### config.mk
export PLATFORM = ihp-sg13g2
export DESIGN_NAME = param_ram
export DESIGN_NICKNAME = d
export VERILOG_FILES = /design/src/rtl/param_ram.sv
export SDC_FILE = /design/constraint.sdc
export NUM_CORES = 1
export LEC_CHECK = 0
export BUFFER_PORTS_ARGS = -buffer_cell sg13g2_buf_2
export CORE_MARGIN = 22
export CORE_UTILIZATION = 46
export CTS_BUF_LIST = sg13g2_buf_16
export DETAILED_ROUTE_END_ITERATION = 10
export HOLD_SLACK_MARGIN = 0.12
export MAX_ROUTING_LAYER = Metal4
export PLACE_DENSITY = 0.64
export SLEW_MARGIN = 20
export SYNTH_ARGS = -nofsm -noshare
export SYNTH_HDL_FRONTEND = slang
export SYNTH_SLANG_ARGS = --single-unit
### constraint.sdc
create_clock -name clk -period 3.06 [get_ports clk]
set_input_delay 0.459 -clock clk [delete_from_list [all_inputs] [get_ports clk]]
set_output_delay 0.459 -clock clk [all_outputs]
set_load 0.02 [all_outputs]
### src/rtl/param_ram.sv
// Parameterised RAM with dipswitch programming (debounced write button, optional
// auto-increment address) and a bus-driven run mode with a memory address register.
module param_ram #(
    parameter int DATA_W  = 8,
    parameter int ADDR_W  = 4,
    parameter int DEB_CYC = 4
) (
    input  logic              clk,
    input  logic              clr,
    input  logic              prog_mode,
    input  logic              auto_inc,
    input  logic [ADDR_W-1:0] dip_addr,
    input  logic [DATA_W-1:0] dip_data,
    input  logic              write_btn,
    input  logic [DATA_W-1:0] bus_in,
    input  logic              load_mar_n,
    input  logic              ram_in,
    input  logic              ram_out_n,
    output logic [DATA_W-1:0] bus_out,
    output logic              bus_oe,
    output logic [ADDR_W-1:0] mar_q,
    output logic [ADDR_W-1:0] prog_addr,
    output logic              prog_busy
);

    localparam int DEPTH = 1 << ADDR_W;
    localparam int CNT_W = (DEB_CYC > 1) ? $clog2(DEB_CYC) : 1;
    localparam logic [CNT_W-1:0] CNT_LAST = CNT_W'(DEB_CYC - 1);

    typedef enum logic [1:0] {IDLE, DEBOUNCE, WRITE, RELEASE} state_t;

    state_t            state, next_state;
    logic [CNT_W-1:0]  cnt, next_cnt;
    logic              sync1, sync2;
    logic              fsm_we;
    logic              wr_en;
    logic [ADDR_W-1:0] dip_rev;
    logic [ADDR_W-1:0] prog_src;
    logic [ADDR_W-1:0] wr_addr;
    logic [ADDR_W-1:0] rd_addr;
    logic [DATA_W-1:0] wr_data;
    logic [DATA_W-1:0] mem [DEPTH];

    always_ff @(posedge clk) begin
        if (clr) begin
            sync1 <= 1'b0;
            sync2 <= 1'b0;
        end else begin
            sync1 <= write_btn;
            sync2 <= sync1;
        end
    end

    always_ff @(posedge clk) begin
        if (clr) begin
            state <= IDLE;
            cnt   <= '0;
        end else begin
            state <= next_state;
            cnt   <= next_cnt;
        end
    end

    // Switching to run mode aborts any button sequence without writing.
    always_comb begin
        next_state = state;
        next_cnt   = cnt;
        fsm_we     = 1'b0;
        case (state)
            IDLE: begin
                if (sync2 && !prog_mode) begin
                    next_state = DEBOUNCE;
                    next_cnt   = '0;
                end
            end
            DEBOUNCE: begin
                if (prog_mode || !sync2) begin
                    next_state = IDLE;
                    next_cnt   = '0;
                end else if (cnt == CNT_LAST) begin
                    next_state = WRITE;
                end else begin
                    next_cnt = cnt + CNT_W'(1);
                end
            end
            WRITE: begin
                next_cnt = '0;
                if (prog_mode) begin
                    next_state = IDLE;
                end else begin
                    fsm_we     = 1'b1;
                    next_state = RELEASE;
                end
            end
            RELEASE: begin
                if (prog_mode) begin
                    next_state = IDLE;
                    next_cnt   = '0;
                end else if (sync2) begin
                    next_cnt = '0;
                end else if (cnt == CNT_LAST) begin
                    next_state = IDLE;
                    next_cnt   = '0;
                end else begin
                    next_cnt = cnt + CNT_W'(1);
                end
            end
            default: begin
                next_state = IDLE;
                next_cnt   = '0;
            end
        endcase
    end

    // The dipswitch bank is wired MSB-first, so its address bits arrive reversed.
    always_comb begin
        dip_rev = '0;
        for (int i = 0; i < ADDR_W; i++) begin
            dip_rev[i] = dip_addr[ADDR_W-1-i];
        end
    end

    assign prog_src = auto_inc ? prog_addr : dip_rev;
    assign wr_en    = !clr && (prog_mode ? ram_in : fsm_we);
    assign wr_addr  = prog_mode ? mar_q : prog_src;
    assign wr_data  = prog_mode ? bus_in : dip_data;
    assign rd_addr  = prog_mode ? mar_q : prog_src;

    always_ff @(posedge clk) begin
        if (clr) begin
            mar_q     <= '0;
            prog_addr <= '0;
        end else begin
            if (prog_mode && !load_mar_n) begin
                mar_q <= bus_in[ADDR_W-1:0];
            end
            if (fsm_we && auto_inc) begin
                prog_addr <= prog_addr + ADDR_W'(1);
            end
        end
    end

    // Memory contents deliberately survive clr.
    always_ff @(posedge clk) begin
        if (wr_en) begin
            mem[wr_addr] <= wr_data;
        end
    end

    assign bus_out   = ram_out_n ? '0 : mem[rd_addr];
    assign bus_oe    = ~ram_out_n;
    assign prog_busy = (state != IDLE);

endmodule

==> metrics.yaml, run 1 <==
clock_network:
  root_buffer: "buf_16"
  clock_latency_ns: 0.29
  postCtsHoldBufs: 0
  htree_num_levels: 5
  path_clk_slew_ns: 0.02
  cts_setup_buffers: 0
  cts_buffers: 49
  cts_resized: 0
  cts_tree: "done"
  clkSinkCount: 142
  cts_buffer_depth: 3
floorplanning:
  die_area_sq_mm: 0.0465
  core_area_sq_mm: 0.0291
  rows: 45
  dieWidth_um: 216
  pin_count: 46
  tapCellCount: 0
  start_util_pct: 46.5
  die_h_um: 216
worst_setup_path:
  max_stage_delay_ns: 0.35
  cp_top_family: "compound AO/OA/AOI/OAI gates"
  cp_max_fo: 8
  path_cells: "buf_2, mux2_1, o21ai_1, buf_8, buf_8, buf_1, nand2_1, a221oi_1, nor2b_1, a21oi_1, buf_2"
  cp-end-kind: "output port"
  r2r_cells: 7
  start_kind: "input pin"
  arrival_ns: 2.16
  cp_slowest_cell: "o21ai_1"
  rrSetupSlack_ns: 1.07
  path_buf_inv: 5
  worst-setup-path-type: "input pin to output port"
  r2r-start: "prog_addr[0]"
  reg2reg_to: "mem[2][4]"
  critPathRequiredTime_ns: 2.60
route:
  viasPerCell: 5.94
  drt_iter0_drc: 299
  drc_errors: 0
  vias: 5537
  drt-pass1-iter-count: 5
  wirelength_um: 27600
  wl_per_cell_um: 29.6
  ant_nets: 0
placed_design:
  placed_cells_incl_taps: 869
  io_buffers: 45
  gp_congestion: 0.675
  place_hpwl_um: 20900
  pre_cts_ws_ns: 0.479
  placed_cell_area_sq_mm: 0.0147
timing:
  worst_slack_ns: 0.438
  fin_setup_tns_ns: 0
  finalSetupViolCount: 0
  slew_headroom_pct: 82.2
  worst_pin_slew_ns: 0.446
  rsz0062_at_grt: "false"
  holdWs_ns: 0.257
  hold_viol_final: 0
  drv_fanout: 1
  report.final.slew_viol_count: 0
  max_freq_ghz: 0.381
  period_share_pct: 85.7
  finalCriticalPeriod_ns: 2.62
  fin_skew_ns: 0.00430
pwr:
  total_power_mw: 6.35
  powerDensity_mw_per_mm2: 373
  peakVddDrop_v: 0.0118
  leakagePower_nw: 869
synth:
  synth_area_sq_mm: 0.0136
  yosys_warnings: 1
  yosysSeqAreaShare_pct: 51.3
  syn_area_per_cell_sq_um: 19.5
  synthFlopType: "dfrbpq_1"
  synth_cells: 694
  ys_seq_elements: 142
  ys_types: 29
global_route:
  grt_pass1_vias: 5828
  grt_overflow: 0
  antenna_found_initial: 0
  grt_max_degree: 17
  grt_pass1_wl_um: 42100
  grt_usage_pct: 11.3
layout:
  fin_util_pct: 58.4
  register_area_sq_mm: 0.00696
  num-fill-cells: 1547
  diodes: 0
  stdcell_area_sq_mm: 0.0170
  drive_gt1_share_pct: 12.3
  final_common_cell: "mux2_1"
  fin_cells: 932
  mostFrequentLayoutCells: "mux2_1, dfrbpq_1, tiehi"
  area_delta_synth_final_pct: 25.5
  multi_input_area_sq_mm: 0.00563
  fin_nets: 948
run_status:
  violations: "max-fanout violations"
  status: "complete, but fails checks"
job:
  drv_cap: 0
min_path:
  hold_path_depth: 1
  hp-start: "sync1"
  min_to: "sync2"
  hp-class: "flip-flop to flip-flop"
[power breakdown]
group          internal [mW]  switching, mW
logic                  0.180          0.205
registers               2.76         0.0758
clock network           2.33          0.804
[cell usage after synthesis (16+ instances only)]
cell type	instances	area (sq um)
dfrbpq_1	142	6960
a221oi_1	16	232
nand3b_1	17	216
mux2_1	158	2870
nand3_1	28	254
buf_1	35	254
nand2_1	54	392
buf_2	18	163
nand4_1	25	272
inv_1	36	196
a22oi_1	16	174
a21oi_1	58	526
[flip-flops by register name, indices dropped and copies added, names as in the netlist]
signal     count
cnt            2
mar_q          4
mem          128
prog_addr      4
state          2
sync1          1
sync2          1
[worst reg2reg max path, stage delays in order (launching register included)]
cell and delay [ns]:
dfrbpq_1 0.22, mux2_1 0.22, o21ai_1 0.35, buf_2 0.21, and3_2 0.17, nand2_2 0.13, nor2_2 0.33, mux2_1 0.24
[cell type report]
cell class / count / share of cell area [%]
Tie cell: 142 / 6.05
Clock inverter: 14 / 0.448
Multi-Input combinational cell: 443 / 33.1
Inverter: 36 / 1.15
Sequential cell: 142 / 40.9
Timing Repair Buffer: 106 / 5.32
Clock buffer: 49 / 13.1
[kinds of logic (layout without fill, tap and decap cells)]
| group | after synthesis | in the layout | synth area share (%) |
|---|---|---|---|
| AO/OA/AOI/OAI | 103 | 103 | 7.90 |
| buffers and inverters | 108 | 205 | 7.09 |
| other | 1 | 142 | 0.0535 |
| flip-flops | 142 | 142 | 51.3 |
| AND/OR/NAND/NOR | 178 | 178 | 12.1 |
| XOR/XNOR | 4 | 4 | 0.428 |
| multiplexers | 158 | 158 | 21.1 |
[worst max-delay path by stage]
stage	startpoint	end	slack [ns]	cells after the start
2_1_floorplan	auto_inc	bus_out[0]	1.0	10
3_3_place_gp	auto_inc	bus_out[5]	0.54	11
3_5_place_dp	auto_inc	bus_out[5]	0.48	11
4_1_cts	auto_inc	bus_out[5]	0.47	11
5_1_grt	auto_inc	bus_out[7]	0.32	11
6_report	auto_inc	bus_out[5]	0.44	11
[metal layers]
| metal | global-route usage [%] | share of wire [%] | vias to the layer above | wire, um |
|---|---|---|---|---|
| Metal1 | - | - | 2865 | - |
| Metal2 | 20.3 | 53 | 2535 | 14600 |
| Metal3 | 13.0 | 45 | 137 | 12300 |
| Metal4 | 0.0873 | 2.7 | 0 | 758 |
| Metal5 | - | 0 | - | 0 |
Power figures use the tool's default switching activity.
==> inputs of run 2 (changes only) <==
CORE_ASPECT_RATIO = 0.9   (was default)
PLACE_DENSITY = 0.66   (was 0.64)
clock period = 2.17 ns   (was 3.06 ns; I/O delays follow)
==> metrics.yaml, run 2 (synthesis results as in run 1) <==
pwr:
  powerDensity_mw_per_mm2: 516
  leakagePower_nw: 842
  switchingPower_mw: 1.52
  pwr-share-seq_pct: 44.5
  p_clk_share_pct: 49.1
  combPwrFrac_pct: 6.3
  peakVddDrop_v: 0.0128
  swShare_pct: 17.0
  intPower_mw: 7.45
worst_setup_path:
  setup.worst_path.start: "prog_addr[0]"
  cp-end-kind: "output port"
  r2r-start: "prog_addr[0]"
  start_kind: "flip-flop"
  crit_end: "bus_out[7]"
  critPathRequiredTime_ns: 1.84
  cp_max_fo: 7
  arrival_ns: 1.75
  rrSetupSlack_ns: 0.41
  reg2reg_to: "mem[4][1]"
  worst-setup-path-type: "flip-flop to output port"
  r2r_cells: 8
floorplanning:
  rows: 42
  start_util_pct: 47.3
  die_area_sq_mm: 0.0465
  tapCellCount: 0
  dieWidth_um: 225
  core_area_sq_mm: 0.0287
  pin_count: 46
  die_h_um: 207
timing:
  hold_viol_final: 0
  period_share_pct: 95.5
  fin_skew_ns: 0.0231
  holdWs_ns: 0.198
  drv_fanout: 1
  finalSetupViolCount: 0
  finalCriticalPeriod_ns: 2.07
  report.final.slew_viol_count: 0
  slew_headroom_pct: 87.4
  fin_setup_tns_ns: 0
  max_freq_ghz: 0.482
  worst_pin_slew_ns: 0.317
global_route:
  grt_overflow: 0
  grt_max_degree: 17
  grt_usage_pct: 10.8
  grt_pass1_vias: 6031
  antenna_found_initial: 0
  grt_pass1_wl_um: 41400
layout:
  largest_reg_flops: 128
  fin_nets: 975
  largest-register: "mem"
  reg_top3: "mem x128, mar_q x4, prog_addr x4"
  drive_gt1_share_pct: 15.1
  fin_cells: 959
  area_delta_synth_final_pct: 28.1
  fin_util_pct: 60.6
  final_common_cell: "mux2_1"
  diodes: 0
  mostFrequentLayoutCells: "mux2_1, tiehi, dfrbpq_1"
placed_design:
  place_hpwl_um: 20300
  placed_cells_incl_taps: 886
  gp_congestion: 0.626
  io_buffers: 45
clock_network:
  path_clk_slew_ns: 0.02
  cts_tree: "done"
  postCtsHoldBufs: 0
  clock_latency_ns: 0.30
  cts_buffers: 49
  htree_num_levels: 5
  clkSinkCount: 142
  root_buffer: "buf_16"
  cts_buffer_depth: 3
min_path:
  hp-class: "input pin to flip-flop"
  hp-start: "write_btn"
route:
  viasPerCell: 5.89
  drt_iter0_drc: 315
  drc_errors: 0
  wirelength_um: 27000
  vias: 5652
  ant_nets: 0
  drt-pass1-iter-count: 5
  wl_per_cell_um: 28.1
run_status:
  violations: "max-fanout violations"
  status: "complete, but fails checks"
job:
  drv_cap: 0
run 2: layout make-up:
class,instances,area (sq um)
clock inverters,14,76.2
tie cells,142,1030
fillers,1394,11300
flip-flops and latches,142,6960
multi-input cells,443,5670
clock buffers,49,2220
repair buffers,133,1220
inverters,36,196
run 2: power by group through the flow:
| stage | Clock (mW) | Combinational, mW | Sequential (mW) |
|---|---|---|---|
| floorplan | 0 | 0.396 | 3.97 |
| global placement | 0 | 0.533 | 4.01 |
| detailed placement | 0 | 0.543 | 4.02 |
| CTS | 4.44 | 0.549 | 3.99 |
| global route | 4.56 | 0.623 | 4.01 |
| finish | 4.41 | 0.569 | 3.99 |
run 2: stage by stage:
| step | setup slack (ns) | power (mW) | area (sq um) |
|---|---|---|---|
| floorplan | 0.374 | 4.37 | 14600 |
| global placement | 0.0666 | 4.54 | 14900 |
| detailed placement | 0.00766 | 4.56 | 14900 |
| CTS | 0.0208 | 8.98 | 17200 |
| global route | -0.000359 | 9.20 | 17400 |
| finish | 0.0972 | 8.97 | 17400 |
run 2: per-layer routing:
metal   track usage [%]  vias to the layer above  wire, um
Metal3             12.9                      137     12300
Metal2             18.5                     2588     13700
Metal5                -                        -         0
Metal4            0.385                        0       962
Metal1                -                     2927         -
run 2: worst min-delay path by stage:
stage            end  slack, ns  depth (start not counted)
2_1_floorplan  sync2       0.25                          1
3_3_place_gp   sync2       0.25                          1
3_5_place_dp   sync2       0.25                          1
4_1_cts        sync1       0.18                          2
5_1_grt        sync1       0.19                          2
6_report       sync1       0.20                          2
run 2: worst max-delay path, cell delays in order, from the launching register on:
cell and delay (ns):
dfrbpq_2 0.20, mux2_2 0.16, o21ai_1 0.18, buf_8 0.13
buf_1 0.07, mux2_1 0.16, a221oi_1 0.25, nor2b_1 0.11
a21oi_1 0.09, buf_2 0.12
run 2: repair_timing:
action | CTS | global route
pin swaps | 1 | 13
setup buffers | 0 | 10
endpoints found under the setup margin | 7 | 8
resized for setup | 4 | 20
==> inputs of run 3 (changes only) <==
CTS_CLUSTER_SIZE = 5   (was default)
SETUP_SLACK_MARGIN = 0.15   (was default)
==> metrics.yaml, run 3 (synthesis results as in run 1) <==
worst_setup_path:
  critPathRequiredTime_ns: 1.84
  r2r_cells: 8
  cp-end-kind: "output port"
  start_kind: "input pin"
  arrival_ns: 1.72
  worst-setup-path-type: "input pin to output port"
  cp_max_fo: 8
route:
  vias: 5656
  drt_iter0_drc: 267
  viasPerCell: 5.91
  wirelength_um: 27100
  wl_per_cell_um: 28.3
  ant_nets: 0
  drt-pass1-iter-count: 4
  drc_errors: 0
layout:
  mostFrequentLayoutCells: "mux2_1, tiehi, dfrbpq_1"
  fin_nets: 973
  diodes: 0
  multi_input_area_sq_mm: 0.00569
  stdcell_area_sq_mm: 0.0175
  drive_gt1_share_pct: 16.3
  num-fill-cells: 1389
  largest_reg_flops: 128
  largest-register: "mem"
  register_area_sq_mm: 0.00696
  area_delta_synth_final_pct: 28.7
  reg_top3: "mem x128, mar_q x4, prog_addr x4"
  final_common_cell: "mux2_1"
placed_design:
  io_buffers: 45
  placed_cell_area_sq_mm: 0.0149
  place_hpwl_um: 20300
  gp_congestion: 0.626
  pre_cts_ws_ns: 0.00766
clock_network:
  root_buffer: "buf_16"
  path_clk_slew_ns: 0.02
  cts_buffers: 49
  cts_tree: "done"
  clock_latency_ns: 0.30
  htree_num_levels: 5
  cts_buffer_depth: 3
  postCtsHoldBufs: 0
  clkSinkCount: 142
global_route:
  grt_max_degree: 17
  antenna_found_initial: 0
  grt_pass1_vias: 6053
  grt_usage_pct: 10.9
  grt_pass1_wl_um: 41600
  grt_overflow: 0
pwr:
  intPower_mw: 7.46
  p_clk_share_pct: 49.0
  swShare_pct: 17.0
  leakagePower_nw: 840
  combPwrFrac_pct: 6.5
  pwr-share-seq_pct: 44.4
  peakVddDrop_v: 0.0126
  powerDensity_mw_per_mm2: 515
  switchingPower_mw: 1.52
min_path:
  hp-class: "input pin to flip-flop"
  hold_path_depth: 2
timing:
  period_share_pct: 94.4
  drv_fanout: 1
  rsz0062_at_grt: "true"
  finalSetupViolCount: 0
  worst_slack_ns: 0.121
  fin_setup_tns_ns: 0
  hold_viol_final: 0
  slew_headroom_pct: 86.8
  fin_skew_ns: 0.0247
  holdWs_ns: 0.200
  report.final.slew_viol_count: 0
  finalCriticalPeriod_ns: 2.05
  worst_pin_slew_ns: 0.332
  max_freq_ghz: 0.488
floorplanning:
  core_area_sq_mm: 0.0287
  die_area_sq_mm: 0.0465
  start_util_pct: 47.3
  pin_count: 46
  die_h_um: 207
  tapCellCount: 0
  dieWidth_um: 225
  rows: 42
run_status:
  status: "complete, but fails checks"
  violations: "max-fanout violations"
job:
  drv_cap: 0
[run 3: cell count changes in the layout (fill, tap and decap cells not counted), sizes merged]
cell	before	now
buf	182	180
[run 3: power groups by stage]
stage	Clock, mW	Combinational (mW)	Sequential (mW)
after floorplan	0	0.396	3.97
after global placement	0	0.533	4.01
after detailed placement	0	0.543	4.02
after CTS	4.44	0.560	3.99
after global routing	4.56	0.638	4.01
final	4.41	0.585	3.99
[run 3: metrics by stage]
step	power, mW	util, %	std cells
floorplan	4.37	-	835
global placement	4.54	52.1	886
detailed placement	4.56	52.1	886
CTS	8.99	60.5	955
global route	9.21	60.9	957
finish	8.99	60.9	957
[run 3: repair_timing]
item	4_1_cts	5_1_grt
resized for setup	22	17
setup buffers	6	2
pin swaps	9	15
endpoints found under the setup margin	8	8
endpoints found under the hold margin	0	0
[run 3: final timing paths]
check                           slack [ns]         start          to
worst max-delay path                  0.12     prog_mode  bus_out[4]
worst min-delay path                  0.20     write_btn       sync1
worst max register to register        0.42  prog_addr[0]   mem[4][1]
worst min register to register        0.25         sync1       sync2
[run 3: routing by layer]
layer   GRT usage [%]  share of wire (%)  wire length (um)
Metal2           18.7                 51             13700
Metal3           13.0                 46             12400
Metal4          0.357                3.5               944
Metal5              -                  0                 0
[run 3: final cells by class]
| class | count | area share, % |
|---|---|---|
| Sequential cell | 142 | 39.9 |
| Multi-Input combinational cell | 443 | 32.6 |
| Clock buffer | 49 | 12.7 |
| Timing Repair Buffer | 131 | 7.32 |
| Tie cell | 142 | 5.91 |
| Inverter | 36 | 1.13 |
| Clock inverter | 14 | 0.437 |
[run 3: critical path, stage by stage]
cell and delay [ns]:
buf_2 0.09, buf_1 0.14, and2_1 0.13, a21o_2 0.17, buf_8 0.09, buf_2 0.11
nand4_1 0.07, nand4_1 0.23, nor2b_2 0.17, a21oi_2 0.10, buf_8 0.10
